File: src/rtl/prbs_pkg.sv
// Shared constants and the word-advance function for the PRBS23 generator.
// Polynomial x^23 + x^18 + 1, Fibonacci form, 17 serial steps per output word.
package prbs_pkg;

  localparam int unsigned StateW = 23;
  localparam int unsigned WordW  = 17;
  localparam int unsigned TapA   = 23;
  localparam int unsigned TapB   = 18;

  localparam logic [StateW-1:0] DefaultSeed = 23'h7FFFFF;

  // Fallback used whenever a load would otherwise put the LFSR in its all-zero lock-up state.
  function automatic logic [StateW-1:0] prbs_load_value(input logic [StateW-1:0] seed);
    return (seed == '0) ? DefaultSeed : seed;
  endfunction

  // Unrolled serial steps: b = s[22] ^ s[17]; s = {s[21:0], b}. The first generated bit
  // ends up in bit WordW-1, the last one in bit 0.
  function automatic logic [StateW-1:0] prbs_advance(input logic [StateW-1:0] s);
    logic [StateW-1:0] t;
    t = s;
    for (int i = 0; i < int'(WordW); i++) begin
      t = {t[StateW-2:0], t[TapA-1] ^ t[TapB-1]};
    end
    return t;
  endfunction

endpackage

File: src/rtl/prbs.sv
// PRBS23 word generator.
// Produces one 17-bit word of the x^23 + x^18 + 1 stream per enabled clock.
// Ports:
//   clk   - clock, all logic rising-edge
//   reset - synchronous active-high reset, loads SEED and clears data
//   en    - advance one word per clock while high
//   init  - synchronous reload of SEED and clear of data (below reset in priority)
//   data  - registered word, bit 16 oldest stream bit, bit 0 newest
module prbs
  import prbs_pkg::*;
#(
  parameter logic [22:0] SEED = 23'h7FFFFF
) (
  input  logic        clk,
  input  logic        reset,
  input  logic        en,
  input  logic        init,
  output logic [16:0] data
);

  localparam logic [StateW-1:0] LoadSeed = prbs_load_value(SEED);

  logic [StateW-1:0] state_q, state_d;
  logic [WordW-1:0]  data_q, data_d;

  always_comb begin
    state_d = state_q;
    data_d  = data_q;
    if (init) begin
      state_d = LoadSeed;
      data_d  = '0;
    end else if (en) begin
      // All-zero state never leaves itself; restart from the fallback seed instead.
      state_d = (state_q == '0) ? DefaultSeed : prbs_advance(state_q);
      data_d  = state_d[WordW-1:0];
    end
  end

  always_ff @(posedge clk) begin
    if (reset) begin
      state_q <= LoadSeed;
      data_q  <= '0;
    end else begin
      state_q <= state_d;
      data_q  <= data_d;
    end
  end

  assign data = data_q;

endmodule

File: config.mk
export PLATFORM = asap7
export DESIGN_NAME = prbs
export DESIGN_NICKNAME = d
export VERILOG_FILES = /design/src/rtl/prbs_pkg.sv /design/src/rtl/prbs.sv
export SDC_FILE = /design/constraint.sdc
export NUM_CORES = 1
export LEC_CHECK = 0
export ABC_CLOCK_PERIOD_IN_PS = 365
export CAP_MARGIN = 20
export CORE_MARGIN = 1
export CORE_UTILIZATION = 42
export CORNER = WC
export CTS_CLUSTER_DIAMETER = 30
export DETAILED_ROUTE_END_ITERATION = 16
export DONT_BUFFER_PORTS = 1
export GPL_TIMING_DRIVEN = 0
export SLEW_MARGIN = 20
export SYNTH_ARGS = -nofsm -noshare
export SYNTH_HDL_FRONTEND = slang
export SYNTH_SLANG_ARGS = --single-unit
File: constraint.sdc
# times in ps, capacitances in fF
create_clock -name clk -period 365 [get_ports clk]
set_clock_uncertainty 10 [all_clocks]
set_input_delay 54.75 -clock clk [delete_from_list [all_inputs] [get_ports clk]]
set_output_delay 54.75 -clock clk [all_outputs]
set_load 2 [all_outputs]
After elaboration in Yosys (flattened, before gate mapping)
Index checks and enable logic that the tools add are counted.
- memories: 0
- logic and storage cells: 22
- ROM bits: 0
- memory bits (writable): 0
- bits of input ports: 4
- bits in latches: 0
- output and inout port bits: 17
- register bits after elaboration: 40
- divide/modulo/power cells: 0
- order comparisons: 0
- muxes and demuxes: 1
- shift-type cells: 0
- add/subtract/negate cells: 0
- reduce and logical (&&, ||, !) cells: 2
- eq/ne operators: 0
- $mul: 0
- bitwise logic cells: 17
- operator list (operator ; number):
    $logic_not A23 Y1 ; 1
    $mux W23 ; 1
    $xor A1 B1 Y1 ; 17
    $reduce_or A2 Y1 ; 1

Longest topological paths before layout
Gate-level depths: netlist of the first run.
- word-level depth: 2
- mapped depth: 6
- gate-level depth less buffers: 4

Worst setup path before layout of the first run
Ideal clock, no wire load.
- kind: reg2reg
- start: register state_q[1]
- end: register data_q[10], in the netlist data[10]
- path buffers: 2
- library setup time: 28.2 ps
- cell stages (with the launch flop): 7
- period minus slack after synthesis: 382.5 ps
- data arrival time: 344.3 ps
- path slack: -17.5 ps
- data required time: 326.8 ps
- path through: DFFHQNx1 -> AND4x1 -> AND5x1 -> AND3x1 -> BUFx6f -> BUFx12f -> OA21x2
- longest elaborated chain between the ends: 2
- RTL lines (item ; line ; text):
    start: declaration ; prbs.sv:23 ; logic [StateW-1:0] state_q, state_d;
    start signal: assignment ; prbs.sv:41 ; state_q <= LoadSeed;
    start signal: assignment ; prbs.sv:44 ; state_q <= state_d;
    $logic_not A23 Y1 ; prbs.sv:34 ; state_d = (state_q == '0) ? DefaultSeed : prbs_advance(state_q);
    $mux W23 ; prbs.sv:34 ;
    end signal: assignment ; prbs.sv:45 ; data_q <= data_d;
    end: declaration ; prbs.sv:24 ; logic [WordW-1:0] data_q, data_d;
Every way passes these cells.
A chain may end at the register's enable or synchronous reset.

Final worst setup path of the first run
- start: register state_q[22]
- end: register data_q[16], in the netlist data[16]
- longest elaborated chain between the ends: 2
- elaborated cells on any way between the ends: 3
- those cells by class: mux (1); bitwise (1); reduce/logical (1)
- RTL lines (item ; line):
    $logic_not A23 Y1 or $xor A1 B1 Y1 (tied branches) ; prbs.sv:34, prbs_pkg.sv:23
    $mux W23 (*) ; prbs.sv:34
Every way passes the cells marked *; elsewhere a longest branch is shown, timed or not.

==> results of run 1 <==
[cell type report]
cell class                 instances  area [sq um]  share of cell area (%)
timing repair buffer              21          1.98                    5.56
buffer                            20          1.88                    5.27
multi-input combinational        150          17.0                    47.8
clock inverter                     2         0.146                   0.409
sequential                        40          11.7                    32.7
clock buffer                       5         0.365                    1.02
inverter                          18         0.787                    2.21
tap                               62          1.81                    5.07
[cell families after synthesis]
group	Yosys count	share of synthesized area [%]
AO/OA/AOI/OAI	78	29.1
AND/OR/NAND/NOR	55	16.3
flip-flops	40	37.7
buffers and inverters	38	8.10
XOR/XNOR	17	8.80
[sequential cells by signal, indices dropped and copies added, names as in the netlist]
| signal | count |
|---|---|
| state_q | 23 |
| data | 17 |
[power groups by stage]
| stage | combinational [mW] | clock [mW] | sequential (mW) |
|---|---|---|---|
| after floorplan | 0.0381 | 0 | 0.122 |
| after CTS | 0.0482 | 0.0475 | 0.118 |
| after global routing | 0.0511 | 0.0508 | 0.118 |
| after global placement | 0.0425 | 0 | 0.124 |
| final | 0.0487 | 0.0466 | 0.118 |
| after detailed placement | 0.0425 | 0 | 0.124 |
[cell usage after synthesis]
cell | instances | share of area [%]
AND4x2 | 1 | 0.38
AOI21x1 | 20 | 7.5
DFFHQNx1 | 40 | 38
AND4x1 | 8 | 2.6
AND3x1 | 21 | 5.9
XOR2x2 | 3 | 1.6
NAND2x1 | 20 | 5.6
AND5x1 | 3 | 1.1
AO32x1 | 20 | 7.5
BUFx12f | 1 | 0.85
OA21x2 | 34 | 11
AO31x2 | 1 | 0.75
AND2x2 | 1 | 0.28
OA31x2 | 3 | 2.1
BUFx2 | 18 | 4.2
XNOR2x2 | 14 | 7.3
NOR2x1 | 1 | 0.28
INVx1 | 18 | 2.5
BUFx6f | 1 | 0.47
[worst min-delay path, delay by kind of cell]
family          cells  cell delay, ps
buf+inv             1              33
compound gates      1              15
simple gates        1              46
[how the worst max path moves through the flow]
stage	from	to	slack (ps)	depth (start not counted)
global placement	state_q[6]$_SDFFE_PP1P_	data[7]$_SDFFE_PP0P_	-40	6
finish	state_q[22]$_SDFFE_PP1P_	data[16]$_SDFFE_PP0P_	-20	6
floorplan	state_q[1]$_SDFFE_PP1P_	data[10]$_SDFFE_PP0P_	-15	6
CTS	state_q[1]$_SDFFE_PP1P_	data[7]$_SDFFE_PP0P_	-16	6
global route	state_q[22]$_SDFFE_PP1P_	data[16]$_SDFFE_PP0P_	-30	6
detailed placement	state_q[6]$_SDFFE_PP1P_	data[6]$_SDFFE_PP0P_	-40	6
[repair_timing]
| action | 4_1_cts | 5_1_grt |
|---|---|---|
| resized for setup | 8 | 12 |
| gates cloned | 0 | 3 |
| endpoints found under the setup margin | 37 | 37 |
| setup buffers | 16 | 3 |
| pin swaps | 1 | 7 |
[stage by stage]
step	utilization [%]	cells	setup TNS, ps	area, sq um	hold slack [ps]
floorplan	-	228	-153	31.0	93.3
global placement	45.9	290	-520	32.8	103
detailed placement	45.9	290	-525	32.8	104
CTS	48.5	313	-157	34.6	24.6
global route	49.9	318	-496	35.7	23.4
finish	49.9	318	-314	35.7	27.6
[per-layer routing]
layer	GRT usage [%]	share of wire, %	vias up
M1	-	-	870
M2	17.1	39	1237
M3	13.8	49	121
M4	2.54	10	18
M5	1.74	1.8	0
M6	0	0	0
M7	0	0	-
==> reports/metrics.yaml, run 1 <==
power:
  p_int_mw: 0.149
  p_comb_share_pct: 22.8
  seqPwrFrac_pct: 55.3
  clkPwrFrac_pct: 21.8
  p_total_mw: 0.213
  vdd_drop_max_mv: 1.92
  pwr_density_cell_nw_per_um2: 5980
  swShare_pct: 30.0
  p_switching_mw: 0.0640
  p_leak_nw: 453
die:
  io_pins: 21
  die_area_sq_um: 112
  dieHeight_microns: 10.6
  initial_utilization_pct: 43.4
  row_count: 31
  fp.dieW_microns: 10.6
  core-area_sq_um: 71.4
setup_path:
  crit_family: "simple AND/OR/NAND/NOR gates"
  crit_chain: "AND4x1, AND5x1, AND3x1, BUFx6f, BUFx12f, OA31x2"
  cp_data_arrival_time_ps: 437
  timing.rr.end: "data[16]$_SDFFE_PP0P_"
  slowest_delay_ps: 100
  crit_fanout: 6
  critPathBufInv: 2
  crit_slowest_cell: "DFFHQNx1"
  reg2reg_depth: 6
  required_ps: 418
  r2r_start: "state_q[22]$_SDFFE_PP1P_"
  crit_path_end_kind: "flip-flop"
  r2r_setup_slack_ps: -20
  critPathKind: "reg2reg"
  cp-start-kind: "flip-flop"
yosys:
  yosys_warnings: 1
  ys_ff_latch: 40
  syn_nets: 232
  ys_seq_area_share_pct: 37.7
  synthesis.area_sq_um: 31.0
  synthCells: 228
  synth_cell_type_count: 19
  syn_avg_cell_area_sq_um: 0.136
global_routing:
  grt_max_degree: 13
  track_usage_pct: 7.23
  grt_pass1_wl_microns: 1020
  grt_pass1_vias: 2002
  overflow: 0
cts:
  h-tree-depth: 2
  clkTransAtPathRegs_ps: 60
  cts_buffers: 5
  clock_tree.root_cell: "BUFx2"
  cts_tree: "done"
  hold_buffers: 0
  cts_buffer_depth: 2
  clock_latency_ps: 82
  clkSinkCount: 40
drt:
  dr.first_iter.drc_count: 61
  drt_pass1_iterations: 3
  wl_microns: 655
  wl_m4_microns: 68
  drc: 0
  drtAntennaViolNets: 0
  wl_m2_microns: 254
  wl_m3_microns: 320
  wl_per_cell_microns: 2.06
  viasPerCell: 7.06
  vias: 2246
sta:
  worstMarginPinSlew_ps: 95.5
  drv_slew: 0
  fin_crit_sh_pct: 105
  slew_headroom_pct: 70.2
  finalHoldViolCount: 0
  fin_ws_ps: -19.9
  setup_viol: 33
  min_period_ps: 385
  fmax_mhz: 2600
  rsz0062_at_grt: "yes"
min_path:
  min_to: "state_q[18]$_SDFFE_PP1P_"
  hold_class: "in2reg"
  hp-start: "en"
  hold_depth: 3
placement:
  port_buffers: 0
  dp_slack_ps: -40.5
  place_hpwl_microns: 443
  gp_congestion: 0.558
final_layout:
  antenna_cells: 0
  final_common_cell: "DFFHQNx1"
  syn2layout_area_growth_pct: 15.2
  fin_nets: 260
  fillCellCount: 385
  final_cell_mix: "DFFHQNx1, BUFx2, OA21x2"
  drive_gt1_share_pct: 41.8
flow_run:
  maxCapViolations: 0
status:
  failed_checks: "negative setup slack"
  outcome: "complete, but fails checks"
(Power assumes the default switching activity.)
==> run 2: changes to the inputs <==
CELL_PAD_IN_SITES_DETAIL_PLACEMENT = 2   (was unset)
CELL_PAD_IN_SITES_GLOBAL_PLACEMENT = 2   (was unset)
CORE_UTILIZATION = 38   (was 42)
PLACE_DENSITY_LB_ADDON = 0.1   (was unset)
==> run 2 against run 1 <==
Compared with the run above:
- the run still ends with negative setup slack unresolved
- fmax is 1.0% lower
- global-route usage grew 0.62 points
- critical path depth unchanged
- sequential share of layout area down 1.0 points
- core utilization fell by 3.8 points
- register-to-register slack worse by 4 ps
- critical endpoint unchanged
- largest cell class unchanged
- largest power group unchanged
- highest routed layer unchanged
==> reports/metrics.yaml, run 2 (synthesized netlist as in run 1, its figures left out) <==
final_layout:
  fin_nets: 271  # +4.2%
  final_cell_mix: "DFFHQNx1, BUFx2, OA21x2"
  antenna_cells: 0  # unchanged
  drive_gt1_share_pct: 44.2  # +2.4 points
  top_register: "state_q"
  utilization_pct: 46.1  # -3.8 points
  syn2layout_area_growth_pct: 18.9
  largest_reg_flops: 23  # unchanged
  final_common_cell: "DFFHQNx1"
global_routing:
  overflow: 0  # unchanged
  track_usage_pct: 7.85  # +0.62 points
  grt_pass1_vias: 2274  # +14%
  grt_pass1_wl_microns: 1210  # +18%
  grt_max_degree: 12  # -1
sta:
  drv_slew: 0  # unchanged
  fin_ws_ps: -23.9  # -4.00 ps
  setup_viol: 19  # -42%
  fin_crit_sh_pct: 107  # +1.1 points
  min_period_ps: 389  # +4.00 ps
  finalHoldViolCount: 0  # unchanged
  rsz0062_at_grt: "yes"
  slew_headroom_pct: 71.8  # +1.7 points
  fmax_mhz: 2570  # -1.0%
  hold_ws_ps: 28.6  # +1.01 ps
  worstMarginPinSlew_ps: 90.1  # -5.33 ps
drt:
  dr.first_iter.drc_count: 47  # -23%
  drt_pass1_iterations: 3  # unchanged
  drtAntennaViolNets: 0  # unchanged
  drc: 0  # unchanged
  viasPerCell: 7.02  # -0.68%
  wl_microns: 788  # +20%
  vias: 2336  # +4.0%
  wl_per_cell_microns: 2.37  # +15%
cts:
  cts_buffer_depth: 2  # unchanged
  clock_tree.root_cell: "BUFx2"
  h-tree-depth: 2  # unchanged
  cts_buffers: 5  # unchanged
  hold_buffers: 0  # unchanged
  clkTransAtPathRegs_ps: 57  # -3 ps
  cts_tree: "done"
  clkSinkCount: 40  # unchanged
  clock_latency_ps: 81  # about the same
power:
  p_total_mw: 0.226  # +5.9%
  pwr_density_cell_nw_per_um2: 6130  # +2.5%
  p_leak_nw: 481  # +6.2%
  vdd_drop_max_mv: 1.75  # -8.8%
min_path:
  hold_class: "in2reg"
  hp-start: "en"
  hold_depth: 3  # unchanged
  min_to: "state_q[2]$_SDFFE_PP1P_"
die:
  dieHeight_microns: 11.0  # +4.2%
  initial_utilization_pct: 38.8  # -4.6 points
  fp.dieW_microns: 11.0  # +4.2%
  core-area_sq_um: 79.9  # +12%
  io_pins: 21  # unchanged
  die_area_sq_um: 122  # +8.5%
  row_count: 33  # +6.5%
setup_path:
  timing.rr.end: "data[16]$_SDFFE_PP0P_"
  r2r_setup_slack_ps: -24  # -4 ps
  reg2reg_depth: 6  # unchanged
  crit_path_end_kind: "flip-flop"
  cp_data_arrival_time_ps: 441  # +3 ps
  critPathKind: "reg2reg"
  r2r_start: "state_q[22]$_SDFFE_PP1P_"
  required_ps: 417  # about the same
  cp-start-kind: "flip-flop"
  crit_fanout: 6  # unchanged
placement:
  port_buffers: 0  # unchanged
  place_hpwl_microns: 541  # +22%
  gp_congestion: 0.547  # -2.1%
  dp_slack_ps: -44.2  # -3.71 ps
status:
  failed_checks: "negative setup slack"
  outcome: "complete, but fails checks"
flow_run:
  maxCapViolations: 0  # unchanged
run 2: how the worst max path moves through the flow:
| stage | startpoint | end | slack, ps | depth (start not counted) |
|---|---|---|---|---|
| after CTS | state_q[22]$_SDFFE_PP1P_ | data[12]$_SDFFE_PP0P_ | -15 | 6 |
| after global routing | state_q[22]$_SDFFE_PP1P_ | data[16]$_SDFFE_PP0P_ | -29 | 6 |
| after global placement | state_q[6]$_SDFFE_PP1P_ | data[6]$_SDFFE_PP0P_ | -40 | 6 |
| final | state_q[22]$_SDFFE_PP1P_ | data[16]$_SDFFE_PP0P_ | -24 | 6 |
| after floorplan | state_q[1]$_SDFFE_PP1P_ | data[10]$_SDFFE_PP0P_ | -15 | 6 |
| after detailed placement | state_q[6]$_SDFFE_PP1P_ | data[12]$_SDFFE_PP0P_ | -44 | 6 |
run 2: critical path, cell delays in order, from the launching register on:
cell and delay, ps:
DFFHQNx1 95, AND4x1 50, AND5x1 68, AND3x1 47
BUFx6f 35, BUFx6f 28, OA31x2 37
run 2: metal layers:
| metal | GRT usage [%] | wire length (microns) | vias to the layer above |
|---|---|---|---|
| M1 | - | - | 892 |
| M3 | 17.4 | 423 | 108 |
| M7 | 0 | 0 | - |
| M2 | 16.6 | 302 | 1321 |
| M4 | 1.87 | 48 | 15 |
| M6 | 0 | 0 | 0 |
| M5 | 1.77 | 14 | 0 |
run 2: report_power, final:
| group | switching (mW) | internal [mW] |
|---|---|---|
| clock network | 0.0330 | 0.0221 |
| logic | 0.0261 | 0.0264 |
| registers | 0.00622 | 0.111 |
| total | 0.0653 | 0.160 |
run 2: final cells by class:
cell class                      instances  area [sq um]
Fill cell                             523          43.1
Multi-Input combinational cell        150          17.0
Sequential cell                        40          11.7
Timing Repair Buffer                   32          2.87
Tap cell                               66          1.92
Buffer                                 20          1.90
Inverter                               18         0.787
Clock buffer                            7         0.642
run 2: stage by stage:
stage	setup TNS (ps)	area (sq um)	std cells
CTS	-155	35.6	323
global route	-424	36.8	333
floorplan	-153	31.0	228
finish	-294	36.8	333
detailed placement	-611	32.9	294
global placement	-526	32.9	294
run 2: timing repair:
item / 4_1_cts / 5_1_grt
endpoints found under the setup margin: 37 / 35
setup buffers: 22 / 8
cloned: 0 / 3
gates resized for setup: 10 / 15
pin swaps: 4 / 5
==> run 3: changes to the inputs <==
CORE_MARGIN = 2.5   (was 1)
==> run 3 against run 2 <==
Compared with the run above:
- the run still ends with negative setup slack unresolved
- die area rose by 62%
- sequential cell count did not move
- register-to-register slack barely moved
- count of clock-buffer cells in the layout rose by 1
- setup slack improved by 1.3 ps
- design area fell by 3.4%
- critical path depth did not move
- fmax rose by 0.33%
- final cell count fell by 3.9%
- sequential share of layout area rose by 1.1 points
- combinational power fell by 4.2%
- highest routed layer unchanged
==> reports/metrics.yaml, run 3 (synthesized netlist as in run 1, its figures left out) <==
cts:
  clock_tree.root_cell: "BUFx2"
  hold_buffers: 0  # unchanged
  cts_buffer_depth: 2  # unchanged
  clkTransAtPathRegs_ps: 57  # about the same
  clkSinkCount: 40  # unchanged
  clock_latency_ps: 82  # about the same
  h-tree-depth: 2  # unchanged
  cts_tree: "done"
  cts_buffers: 5  # unchanged
status:
  failed_checks: "negative setup slack"
  outcome: "complete, but fails checks"
drt:
  wl_m2_microns: 300  # -0.66%
  wl_m4_microns: 61  # +27%
  drc: 0  # unchanged
  vias: 2233  # -4.4%
  dr.first_iter.drc_count: 62  # +32%
  viasPerCell: 6.98  # -0.53%
  wl_m3_microns: 409  # -3.3%
  drtAntennaViolNets: 0  # unchanged
  wl_microns: 784  # -0.51%
  top_layer: "M5"
  wl_per_cell_microns: 2.45  # +3.5%
  drt_pass1_iterations: 3  # unchanged
power:
  p_total_mw: 0.220  # -2.7%
  vdd_drop_max_mv: 1.38  # -22%
  p_leak_nw: 438  # -8.9%
  pwr_density_cell_nw_per_um2: 6180  # +0.79%
final_layout:
  final_common_cell: "DFFHQNx1"
  syn2layout_area_growth_pct: 14.8
  antenna_cells: 0  # unchanged
  fin_nets: 259  # -4.4%
  utilization_pct: 45.9  # -0.20 points
  final_cell_mix: "DFFHQNx1, BUFx2, OA21x2"
  top_register: "state_q"
  largest_reg_flops: 23  # unchanged
  drive_gt1_share_pct: 41.8  # -2.4 points
sta:
  rsz0062_at_grt: "yes"
  drv_slew: 0  # unchanged
  fin_setup_tns_ps: -223  # +71.6 ps
  slew_headroom_pct: 71.8  # about the same
  hold_ws_ps: 25.9  # -2.72 ps
  setup_viol: 15  # -4
  fmax_mhz: 2580  # +0.33%
  finalHoldViolCount: 0  # unchanged
  worstMarginPinSlew_ps: 90.1  # -0.00220 ps
  fin_ws_ps: -22.6  # +1.28 ps
  fin_crit_sh_pct: 106  # -0.35 points
  min_period_ps: 388  # -1.28 ps
setup_path:
  cp-start-kind: "flip-flop"
  reg2reg_depth: 6  # unchanged
  r2r_start: "state_q[22]$_SDFFE_PP1P_"
  r2r_setup_slack_ps: -23  # about the same
  critPathKind: "reg2reg"
  crit_slowest_cell: "DFFHQNx1"
  slowest_delay_ps: 99  # +4 ps
  worstSetupStartpoint: "state_q[22]$_SDFFE_PP1P_"
  timing.rr.end: "data[6]$_SDFFE_PP0P_"
  cp_data_arrival_time_ps: 438  # -3 ps
  critPathBufInv: 2  # unchanged
  crit_fanout: 10  # +4
  crit_cells: 6  # unchanged
  required_ps: 415  # -2 ps
  crit_family: "simple AND/OR/NAND/NOR gates"
  crit_path_end_kind: "flip-flop"
  crit_chain: "AND4x1, AND5x1, AND3x1, BUFx6f, BUFx12f, OA21x2"
global_routing:
  grt_max_degree: 12  # unchanged
  grt_pass1_wl_microns: 1190  # -1.4%
  overflow: 0  # unchanged
  track_usage_pct: 4.77  # -3.1 points
  grt_pass1_vias: 2205  # -3.0%
placement:
  gp_congestion: 0.545  # -0.26%
  place_hpwl_microns: 580  # +7.2%
  port_buffers: 0  # unchanged
die:
  fp.dieW_microns: 14.0  # +27%
  row_count: 32  # -3.0%
  io_pins: 21  # unchanged
  core-area_sq_um: 77.4  # -3.0%
  initial_utilization_pct: 40.0  # +1.2 points
  dieHeight_microns: 14.0  # +27%
  die_area_sq_um: 197  # +62%
min_path:
  min_to: "state_q[2]$_SDFFE_PP1P_"
  hold_depth: 3  # unchanged
  hp-start: "en"
  hold_class: "in2reg"
flow_run:
  maxCapViolations: 0  # unchanged
run 3: worst min-delay path, delay by kind of cell:
family | cells | cell delay (ps)
and+or+nand+nor | 1 | 45
buffers and inverters | 1 | 32
AOI/OAI and AO/OA | 1 | 15
run 3: worst max-delay path by stage:
stage,slack [ps],end
6_report,-23,data[6]$_SDFFE_PP0P_
5_1_grt,-33,data[6]$_SDFFE_PP0P_
4_1_cts,-24,data[10]$_SDFFE_PP0P_
3_5_place_dp,-41,data[10]$_SDFFE_PP0P_
3_3_place_gp,-39,data[6]$_SDFFE_PP0P_
2_1_floorplan,-15,data[10]$_SDFFE_PP0P_
run 3: layout make-up:
class / instances / area [sq um]
clock buffers: 8 / 0.627
fillers: 497 / 41.9
well taps: 64 / 1.87
inverters: 18 / 0.787
flip-flops and latches: 40 / 11.7
repair buffers: 20 / 1.71
plain buffers: 20 / 1.87
multi-input cells: 150 / 17.0
run 3: what timing repair did:
item | in CTS | in global routing
setup buffers | 17 | 1
endpoints found under the setup margin | 37 | 34
cloned | 0 | 2
resized for setup | 12 | 7
pin swaps | 1 | 1
run 3: stage by stage:
step	worst slack [ps]	instance area [sq um]	cells
after global placement	-38.8	32.8	292
after CTS	-24.1	35.1	317
after detailed placement	-41.1	32.8	292
final	-22.6	35.5	320
after floorplan	-15.3	31.0	228
after global routing	-32.7	35.5	320
run 3: where the power goes:
group	switching [mW]	internal [mW]	total (mW)
Sequential	0.00625	0.111	0.118
Combinational	0.0254	0.0249	0.0507
Clock	0.0322	0.0189	0.0512
run 3: per-layer routing:
metal	vias to the layer above	GRT usage (%)
M7	-	0
M6	0	0
M3	80	10.5
M4	15	2.04
M1	869	-
M2	1269	9.45
M5	0	0.923
